### src/rtl/sc_regbackg_lane_bank_pkg.sv
// sc_regbackg_lane_bank_pkg
//   Shared constants and types for the Frogger background lane bank.
//   - DIR_LEFT / DIR_RIGHT : meaning of each dirLeft bit.
//   - DEFAULT_*            : board geometry of the playfield.
//   - PERIOD_SIM/BOARD     : scroll prescaler period for simulation vs. the 50 MHz board.
//   - lane_op_e            : what a lane does on the next clock edge.
package sc_regbackg_lane_bank_pkg;

  localparam logic DIR_LEFT  = 1'b1;
  localparam logic DIR_RIGHT = 1'b0;

  localparam int DEFAULT_DATAWIDTH = 8;
  localparam int DEFAULT_ROWS      = 16;
  localparam int DEFAULT_ADDRWIDTH = 4;

  localparam int PERIOD_SIM   = 4;
  localparam int PERIOD_BOARD = 25000000;

  // One lane's action for the coming edge, already resolved by priority.
  typedef enum logic [2:0] {
    LANE_HOLD,
    LANE_CLEAR,
    LANE_WRITE,
    LANE_ROTL,
    LANE_ROTR
  } lane_op_e;

endpackage

### src/rtl/sc_regbackg_lane_bank_prescaler.sv
// sc_regbackg_prescaler
//   Divides the clock down to the lane scroll rate.
//   Ports:
//     clk, reset   : system clock, synchronous active-high reset
//     clear_n      : active-low clear, restarts the count and kills any tick
//     run          : count enable; the counter freezes while low
//     scroll_evt   : combinational strobe, lanes rotate at this edge
//     tick         : registered pulse, high in the cycle after a scroll edge
module sc_regbackg_prescaler #(
  parameter int PERIOD = 4
) (
  input  logic clk,
  input  logic reset,
  input  logic clear_n,
  input  logic run,
  output logic scroll_evt,
  output logic tick
);

  // A PERIOD of 1 still needs a one-bit counter; it simply stays at 0.
  localparam int CNT_W = (PERIOD > 1) ? $clog2(PERIOD) : 1;
  localparam logic [CNT_W-1:0] LAST = CNT_W'(PERIOD - 1);

  logic [CNT_W-1:0] count_q, count_d;
  logic             tick_q, tick_d;

  // The scroll happens on the edge where the counter sits at its last value;
  // clear suppresses it so a cleared bank never rotates in the same cycle.
  always_comb begin
    scroll_evt = clear_n && run && (count_q == LAST);
    tick_d     = scroll_evt;
    count_d    = count_q;
    if (!clear_n) begin
      count_d = '0;
    end else if (run) begin
      count_d = (count_q == LAST) ? '0 : count_q + 1'b1;
    end
  end

  always_ff @(posedge clk) begin
    if (reset) begin
      count_q <= '0;
      tick_q  <= 1'b0;
    end else begin
      count_q <= count_d;
      tick_q  <= tick_d;
    end
  end

  assign tick = tick_q;

endmodule

### src/rtl/sc_regbackg_lane_bank.sv
// sc_regbackg_lane_bank
//   Background register bank: ROWS lanes of DATAWIDTH bits, individually
//   writable, each optionally rotating one bit per prescaler tick.
//   Ports:
//     SC_RegBACKGLANE_CLOCK_50 / _RESET_InHigh : clock, synchronous reset
//     SC_RegBACKGLANE_clear_InLow              : zero all lanes and the prescaler
//     SC_RegBACKGLANE_write_InLow, _waddr_InBUS, _data_InBUS : lane write port
//     SC_RegBACKGLANE_raddr_InBUS, _data_OutBUS : combinational lane read
//     SC_RegBACKGLANE_run_InHigh               : prescaler enable
//     SC_RegBACKGLANE_scrollEn_InBUS / _dirLeft_InBUS : per-lane scroll control
//     SC_RegBACKGLANE_flat_OutBUS              : every lane, lane i at [i*W +: W]
//     SC_RegBACKGLANE_tick_OutHigh             : pulse when rotated lanes appear
module sc_regbackg_lane_bank
  import sc_regbackg_lane_bank_pkg::*;
#(
  parameter int RegBACKGLANE_DATAWIDTH = DEFAULT_DATAWIDTH,
  parameter int RegBACKGLANE_ROWS      = DEFAULT_ROWS,
  parameter int RegBACKGLANE_ADDRWIDTH = DEFAULT_ADDRWIDTH,
  parameter int RegBACKGLANE_PERIOD    = PERIOD_BOARD
) (
  input  logic                                              SC_RegBACKGLANE_CLOCK_50,
  input  logic                                              SC_RegBACKGLANE_RESET_InHigh,
  input  logic                                              SC_RegBACKGLANE_clear_InLow,
  input  logic                                              SC_RegBACKGLANE_write_InLow,
  input  logic [RegBACKGLANE_ADDRWIDTH-1:0]                 SC_RegBACKGLANE_waddr_InBUS,
  input  logic [RegBACKGLANE_DATAWIDTH-1:0]                 SC_RegBACKGLANE_data_InBUS,
  input  logic [RegBACKGLANE_ADDRWIDTH-1:0]                 SC_RegBACKGLANE_raddr_InBUS,
  input  logic                                              SC_RegBACKGLANE_run_InHigh,
  input  logic [RegBACKGLANE_ROWS-1:0]                      SC_RegBACKGLANE_scrollEn_InBUS,
  input  logic [RegBACKGLANE_ROWS-1:0]                      SC_RegBACKGLANE_dirLeft_InBUS,
  output logic [RegBACKGLANE_DATAWIDTH-1:0]                 SC_RegBACKGLANE_data_OutBUS,
  output logic [RegBACKGLANE_ROWS*RegBACKGLANE_DATAWIDTH-1:0] SC_RegBACKGLANE_flat_OutBUS,
  output logic                                              SC_RegBACKGLANE_tick_OutHigh
);

  localparam int W = RegBACKGLANE_DATAWIDTH;
  localparam int R = RegBACKGLANE_ROWS;
  localparam int A = RegBACKGLANE_ADDRWIDTH;

  logic           scroll_evt;
  logic [R*W-1:0] flat_bus;

  sc_regbackg_prescaler #(
    .PERIOD(RegBACKGLANE_PERIOD)
  ) u_prescaler (
    .clk       (SC_RegBACKGLANE_CLOCK_50),
    .reset     (SC_RegBACKGLANE_RESET_InHigh),
    .clear_n   (SC_RegBACKGLANE_clear_InLow),
    .run       (SC_RegBACKGLANE_run_InHigh),
    .scroll_evt(scroll_evt),
    .tick      (SC_RegBACKGLANE_tick_OutHigh)
  );

  for (genvar i = 0; i < R; i++) begin : g_lane
    localparam logic [A-1:0] LANE_ADDR = A'(i);

    logic [W-1:0] lane_q, lane_d;
    lane_op_e     op;

    // Priority clear > write > scroll. An out-of-range waddr never matches
    // any lane, so such a write falls through to scroll/hold everywhere.
    always_comb begin
      op = LANE_HOLD;
      if (!SC_RegBACKGLANE_clear_InLow) begin
        op = LANE_CLEAR;
      end else if (!SC_RegBACKGLANE_write_InLow && (SC_RegBACKGLANE_waddr_InBUS == LANE_ADDR)) begin
        op = LANE_WRITE;
      end else if (scroll_evt && SC_RegBACKGLANE_scrollEn_InBUS[i]) begin
        op = (SC_RegBACKGLANE_dirLeft_InBUS[i] == DIR_LEFT) ? LANE_ROTL : LANE_ROTR;
      end
    end

    always_comb begin
      lane_d = lane_q;
      case (op)
        LANE_CLEAR: lane_d = '0;
        LANE_WRITE: lane_d = SC_RegBACKGLANE_data_InBUS;
        LANE_ROTL:  lane_d = {lane_q[W-2:0], lane_q[W-1]};
        LANE_ROTR:  lane_d = {lane_q[0], lane_q[W-1:1]};
        default:    lane_d = lane_q;
      endcase
    end

    always_ff @(posedge SC_RegBACKGLANE_CLOCK_50) begin
      if (SC_RegBACKGLANE_RESET_InHigh) begin
        lane_q <= '0;
      end else begin
        lane_q <= lane_d;
      end
    end

    assign flat_bus[i*W +: W] = lane_q;
  end

  // Read mux shows the stored value only; an address beyond the last lane reads 0.
  always_comb begin
    SC_RegBACKGLANE_data_OutBUS = '0;
    for (int r = 0; r < R; r++) begin
      if (SC_RegBACKGLANE_raddr_InBUS == A'(r)) begin
        SC_RegBACKGLANE_data_OutBUS = flat_bus[r*W +: W];
      end
    end
  end

  assign SC_RegBACKGLANE_flat_OutBUS = flat_bus;

endmodule

### config.mk
export PLATFORM = ihp-sg13g2
export DESIGN_NAME = sc_regbackg_lane_bank
export DESIGN_NICKNAME = d
export VERILOG_FILES = /design/src/rtl/sc_regbackg_lane_bank_pkg.sv /design/src/rtl/sc_regbackg_lane_bank_prescaler.sv /design/src/rtl/sc_regbackg_lane_bank.sv
export SDC_FILE = /design/constraint.sdc
export NUM_CORES = 1
export LEC_CHECK = 0
export ABC_AREA = 1
export BUFFER_PORTS_ARGS = -buffer_cell sg13g2_buf_2
export CAP_MARGIN = 20
export CORE_MARGIN = 25
export CORE_UTILIZATION = 45
export DETAILED_ROUTE_END_ITERATION = 10
export HOLD_SLACK_MARGIN = 0.1
export PLACE_DENSITY_LB_ADDON = 0.3
export SKIP_LAST_GASP = 1
export SLEW_MARGIN = 10
export SYNTH_ARGS = -nofsm -noshare
export SYNTH_HDL_FRONTEND = slang
export SYNTH_HIERARCHICAL = 1
export SYNTH_SLANG_ARGS = --single-unit
### constraint.sdc
create_clock -name SC_RegBACKGLANE_CLOCK_50 -period 2.1 [get_ports SC_RegBACKGLANE_CLOCK_50]
set_input_delay 0.315 -clock SC_RegBACKGLANE_CLOCK_50 [delete_from_list [all_inputs] [get_ports SC_RegBACKGLANE_CLOCK_50]]
set_output_delay 0.315 -clock SC_RegBACKGLANE_CLOCK_50 [all_outputs]
set_load 0.01 [all_outputs]
==> results of run 1 <==
layout make-up:
type | instances | area [sq um] | area share
tie cells | 154 | 1120 | 0.0455
clock inverters | 6 | 32.7 | 0.00133
repair buffers | 297 | 2550 | 0.104
flip-flops and latches | 154 | 7540 | 0.307
clock buffers | 49 | 1500 | 0.0612
inverters | 137 | 767 | 0.0312
multi-input cells | 1270 | 11100 | 0.450
metrics by stage:
step / setup WS (ps) / power, mW / cell area, sq um / utilization
after floorplan: 546 / 4.66 / 21400 / -
after CTS: 75.0 / 8.33 / 24500 / 0.556
after global routing: 5.71 / 8.60 / 24600 / 0.558
after global placement: 192 / 4.99 / 22900 / 0.521
after detailed placement: 122 / 5.00 / 22900 / 0.521
final: 204 / 8.35 / 24600 / 0.558
power by group through the flow:
stage	combinational (mW)	clock, mW	sequential [mW]
floorplan	0.418	0	4.24
global placement	0.712	0	4.28
detailed placement	0.721	0	4.28
CTS	0.724	3.36	4.25
global route	0.814	3.53	4.26
finish	0.735	3.36	4.25
worst register-to-register path, stage delays in order, from the launching register on:
cell and delay, ps:
dfrbpq_1 200, nand2_2 80, nor2_1 90, nand2_1 120
nor3_1 110, nand3b_1 170, nor2_2 110, buf_2 160
nand2_1 140, nor2b_1 280, nand3_1 160, nand3_1 70
nor2b_1 40, nor2_1 50
cell families (layout without fill, tap and decap cells):
logic type,count (synthesis),after routing,synth area share
and+or+nand+nor,980,980,0.409
AOI/OAI and AO/OA,289,289,0.134
buffers and inverters,219,489,0.0831
DFF,154,154,0.373
other,2,154,0.000717
xor gates and xnor gates,1,1,0.000717
routing by layer:
layer | routed length (microns) | GRT usage
Metal2 | 27500 | 0.272
Metal3 | 29100 | 0.195
Metal4 | 5220 | 0.0112
Metal5 | 89 | 0
path summary, 6_finish.rpt:
| check | end | slack (ps) | cells after the start |
|---|---|---|---|
| hold / removal | u_prescaler/count_q[0] | 200 | 3 |
| setup / recovery | g_lane[4].lane_q[2] | 200 | 13 |
| setup reg to reg | g_lane[4].lane_q[2] | 200 | 13 |
| hold reg to reg | u_prescaler/count_q[18] | 310 | 2 |
state kept, by name, summed over array words and instances (netlist names):
register,count
u_prescaler/tick,1
g_lane.lane_q,128
u_prescaler/count_q,25
Yosys cell counts (all sizes together):
cell,instances
nor2,300
nand2,249
nand3,226
dfrbpq,154
inv,137
a21oi,131
o21ai,129
nor2b,103
buf,82
nor3,67
a22oi,27
and2,13
nand4,12
nor4,6
a221oi,2
and3,2
tiehi,2
nand2b,1
nand3b,1
xor2,1
timing repair:
action                     4_1_cts  5_1_grt
setup buffers                    0        4
setup endpoints to repair        0       75
gates resized for setup          0       12
==> flow_metrics.py, run 1 <==
metrics = {
    "setup_path": {
        "critPathKind": "register to register",
        "end_kind": "register",
        "slowest_delay_ps": 280,
        "timing.critical_path.cells": "nand2_2, nor2_1, nand2_1, nor3_1, nand3b_1, nor2_2, buf_2, nand2_1, nor2b_1, nand3_1, nand3_1, nor2b_1, nor2_1",
        "cp.buffers_inverters": 1,
        "rr_startpoint": "u_prescaler/count_q[0]",
        "timing.critical_path.arrival_ps": 2160,
        "worstPathMaxFanout": 8,
        "critical_path.startpoint_type": "register",
        "timing.critical_path.slowest_stage_cell": "nor2b_1",
        "worstSetupStartpoint": "u_prescaler/count_q[0]",
        "critPathTopFamily": "simple AND/OR/NAND/NOR gates",
        "critical_path_required_ps": 2360,
    },
    "sta": {
        "finalSetupViolCount": 0,
        "post-route-period-util": 0.903,
        "clock.fmax_mhz": 528,
        "pins_over_their_fanout_limit": 1,
        "setup_repair_after_global_routing_missed_its_margin": "false",
        "final_hold_viol_count": 0,
        "final.hold.worst_slack_ps": 200,
        "tightest_slew_ps": 439,
        "minimum_clock_period_after_layout_ps": 1900,
        "clock-skew-final_ps": 19.8,
        "max-slew-margin-rel": 0.825,
        "fin_tns_setup_ps": 0,
        "final_max_slew_viol_count": 0,
    },
    "finish": {
        "final_cells": 2067,
        "layout.cells.most_common_list": "nor2_1, nand3_1, nand2_1",
        "final_net_count": 2116,
        "antennaDiodeCount": 0,
        "final.fill_count": 2594,
        "mostFrequentLayoutCell": "nor2_1",
        "post_route_cells_drive_above_1_share": 0.164,
        "areaGrowthSynthToFinish_pct": 21.3,
    },
    "drt": {
        "detail_route.first_pass.iterations": 5,
        "drt.antenna.violating_nets": 0,
        "routedWlPerCell_microns": 30.0,
        "route.final.wire_length_mm": 62.0,
        "route.detailed.drc": 0,
        "vias": 12700,
        "via_per_inst": 6.14,
        "detail_route.iter0.violations": 1326,
    },
    "cts": {
        "cts_hold_repair.buffers": 0,
        "cts.reportedPaths.clkPinSlew_ps": 20,
        "numClockSinks": 154,
        "htreeDepth": 5,
        "cts.path.max_buffers": 3,
        "clockRootBuffer": "buf_8",
        "cts_buffers": 49,
        "tritoncts": "done",
        "worst_skew_pair.late_latency_ps": 380,
    },
    "placed_design": {
        "place.port_buffers": 189,
        "globalplace.congestion": 0.573,
        "detailed_place_hpwl_mm": 49.3,
        "place_inst": 2008,
    },
    "run_status": {
        "run_status": "finished with violations",
        "failed_checks": "max-fanout violations",
    },
    "logic_synthesis": {
        "synth.ff_latch_count": 154,
        "post_synth_main_area_contributors": "dfrbpq_1, nand3_1, nor2_1, nand2_1, o21ai_1",
        "synth_area_sq_um": 20200,
        "synth.yosys.seq_area_share": 0.373,
        "share_of_yosys_cell_area_claimed_by_the_top_area_cell_type": 0.373,
        "synth_top_area_cell": "dfrbpq_1",
        "post_synth.cell_area_avg_sq_um": 12.3,
        "synth_cell_type_count": 32,
        "total_of_warnings_raised_by_yosys": 4,
        "synth_cells": 1645,
    },
    "pwr": {
        "power.clock.fraction": 0.403,
        "pwr-share-comb": 0.088,
        "power.switching_fraction": 0.205,
        "internal_power_mw": 6.64,
        "power_per_cell_area_nw_per_um2": 340,
        "p_seq_frac": 0.509,
        "vdd_ir_drop_max_mv": 14.5,
        "net-switching-power_mw": 1.71,
        "leakage_nw": 1320,
    },
    "floorplanning": {
        "num_io_pins": 190,
        "tapCellCount": 0,
        "die_y_microns": 262,
        "placement_rows": 55,
        "design.core.area_sq_um": 44000,
        "initial_utilization": 0.460,
        "dieArea_sq_um": 68700,
        "die_width_microns": 262,
    },
    "worst_hold_path": {
        "startpoint_of_the_tightest_hold_check_path": "SC_RegBACKGLANE_run_InHigh",
        "holdCritPathClass": "input pin to register",
    },
    "grt": {
        "grt_pass1_vias": 12052,
        "pin_count_of_the_biggest_net_entering_global_routing": 17,
        "grt_antenna_before_repair": 0,
        "globalRouteOverflowTotal": 0,
        "grt_use_total": 0.117,
        "first_pass_grt_wire_length_mm": 91.2,
    },
    "job": {
        "max_cap_viol_count": 0,
    },
}
No activity file was read; power rests on OpenSTA's default activity.
==> inputs of run 2 (changes only) <==
- RECOVER_POWER: unset -> 25
==> flow_metrics.py, run 2 (same netlist as run 1, synthesis figures left out) <==
metrics = {
    "run_status": {
        "run_status": "finished with violations",
        "failed_checks": "max-fanout violations",
    },
    "grt": {
        "globalRouteOverflowTotal": 0,
        "grt_pass1_vias": 12052,
        "first_pass_grt_wire_length_mm": 91.2,
        "grt_antenna_before_repair": 0,
        "pin_count_of_the_biggest_net_entering_global_routing": 17,
        "grt_use_total": 0.117,
    },
    "placed_design": {
        "placement.cell_area_sq_um": 22900,
        "place.port_buffers": 189,
        "detailed_place_hpwl_mm": 49.3,
        "globalplace.congestion": 0.573,
    },
    "drt": {
        "route.detailed.drc": 0,
        "metal4_length_mm": 5.32,
        "vias": 12702,
        "detail_route.first_pass.iterations": 5,
        "route.final.wire_length_mm": 61.9,
        "drt.antenna.violating_nets": 0,
        "metal2_length_mm": 27.3,
        "detail_route.iter0.violations": 1396,
        "via_per_inst": 6.15,
        "dr_wl_metal3_mm": 29.2,
        "routedWlPerCell_microns": 30.0,
    },
    "cts": {
        "cts_hold_repair.buffers": 0,
        "htreeDepth": 5,
        "numClockSinks": 154,
        "cts.reportedPaths.clkPinSlew_ps": 30,
        "cts.path.max_buffers": 3,
        "worst_skew_pair.late_latency_ps": 390,
        "clockRootBuffer": "buf_8",
        "cts_buffers": 49,
        "tritoncts": "done",
    },
    "finish": {
        "antennaDiodeCount": 0,
        "mostFrequentLayoutCell": "nor2_1",
        "final_net_count": 2116,
        "post_route_cells_drive_above_1_share": 0.131,
        "layout.cells.most_common_list": "nor2_1, nand3_1, nand2_1",
        "fin_area_sq_um": 24400,
        "areaGrowthSynthToFinish_pct": 20.7,
        "largest_register_ff_count": 128,
        "largest_reg_by_ff_count": "g_lane.lane_q",
    },
    "setup_path": {
        "critical_path_required_ps": 2360,
        "cp.buffers_inverters": 1,
        "worstSetupStartpoint": "u_prescaler/count_q[0]",
        "timing.critical_path.cells": "nand2_2, nor2_1, nand2_1, nor3_1, nand3b_1, nor2_2, buf_2, nand2_1, nor2b_1, nand3_1, nand3_1, nor2b_1, nor2_1",
        "rr_endpoint": "g_lane[4].lane_q[1]",
        "end_kind": "register",
        "timing.critical_path.arrival_ps": 2120,
        "timing.critical_path.slowest_stage_cell": "nor2b_1",
        "critPathTopFamily": "simple AND/OR/NAND/NOR gates",
        "critical_path.startpoint_type": "register",
        "critPathKind": "register to register",
        "worst_r2r_path_depth": 13,
        "r2r_setup_slack_ps": 240,
        "worstPathMaxFanout": 8,
        "rr_startpoint": "u_prescaler/count_q[0]",
        "slowest_delay_ps": 270,
    },
    "worst_hold_path": {
        "startpoint_of_the_tightest_hold_check_path": "SC_RegBACKGLANE_run_InHigh",
        "worstHoldPathCells": 3,
        "timing.hold.worst_endpoint": "u_prescaler/count_q[0]",
        "holdCritPathClass": "input pin to register",
    },
    "sta": {
        "clock-skew-final_ps": 20.8,
        "setup_repair_after_global_routing_missed_its_margin": "false",
        "final_max_slew_viol_count": 0,
        "minimum_clock_period_after_layout_ps": 1860,
        "post-route-period-util": 0.887,
        "clock.fmax_mhz": 537,
        "pins_over_their_fanout_limit": 1,
        "tightest_slew_ps": 431,
        "final_hold_viol_count": 0,
        "finalSetupViolCount": 0,
        "fin_tns_setup_ps": 0,
        "max-slew-margin-rel": 0.828,
    },
    "job": {
        "max_cap_viol_count": 0,
    },
    "floorplanning": {
        "die_width_microns": 262,
        "dieArea_sq_um": 68700,
        "die_y_microns": 262,
        "num_io_pins": 190,
        "tapCellCount": 0,
        "initial_utilization": 0.460,
        "design.core.area_sq_um": 44000,
        "placement_rows": 55,
    },
    "pwr": {
        "power_per_cell_area_nw_per_um2": 341,
        "leakage_nw": 1320,
        "vdd_ir_drop_max_mv": 14.6,
    },
}
[run 2: worst max path at each step]
stage	cells past startpoint	to	slack [ps]
2_1_floorplan	15	g_lane[2].lane_q[0]	550
3_3_place_gp	14	g_lane[10].lane_q[6]	190
3_5_place_dp	13	g_lane[9].lane_q[3]	120
4_1_cts	13	g_lane[9].lane_q[2]	70
5_1_grt	13	g_lane[4].lane_q[0]	6
6_report	13	g_lane[4].lane_q[1]	240
[run 2: cell type report]
type	count	area, sq um
Multi-Input combinational cell	1270	11000
Inverter	137	767
Sequential cell	154	7540
Clock inverter	6	32.7
Tie cell	154	1120
Fill cell	2630	19600
Timing Repair Buffer	297	2420
Clock buffer	49	1500
[run 2: what timing repair did]
action | CTS | global route
endpoints found under the setup margin | 0 | 75
setup buffers | 0 | 4
resized for setup | 0 | 12
[run 2: power breakdown]
| part | total (mW) | switching [mW] | internal, mW |
|---|---|---|---|
| combinational | 0.723 | 0.486 | 0.237 |
| sequential | 4.25 | 0.132 | 4.12 |
| clock | 3.36 | 1.09 | 2.27 |
| total | 8.33 | 1.71 | 6.62 |
[run 2: per-stage QoR]
stage                     total power [mW]   util  cells  hold WS [ps]  setup WS [ps]
final                                 8.33  0.555   2067           199            237
after global routing                  8.59  0.555   2067           164           6.27
after CTS                             8.33  0.556   2063           164           75.0
after detailed placement              5.00  0.521   2008           302            122
after global placement                4.99  0.521   2008           289            192
after floorplan                       4.66      -   1797           275            546
[run 2: worst register-to-register path, delay by kind of cell (launching register included)]
kind	cells	stage delay [ps]
buf+inv	1	160
flops	1	200
simple gates	12	1380
[run 2: layer usage]
layer | part of all wire | global-route usage
Metal5 | 0.0013 | 0
Metal3 | 0.47 | 0.195
Metal4 | 0.086 | 0.0112
Metal2 | 0.44 | 0.272
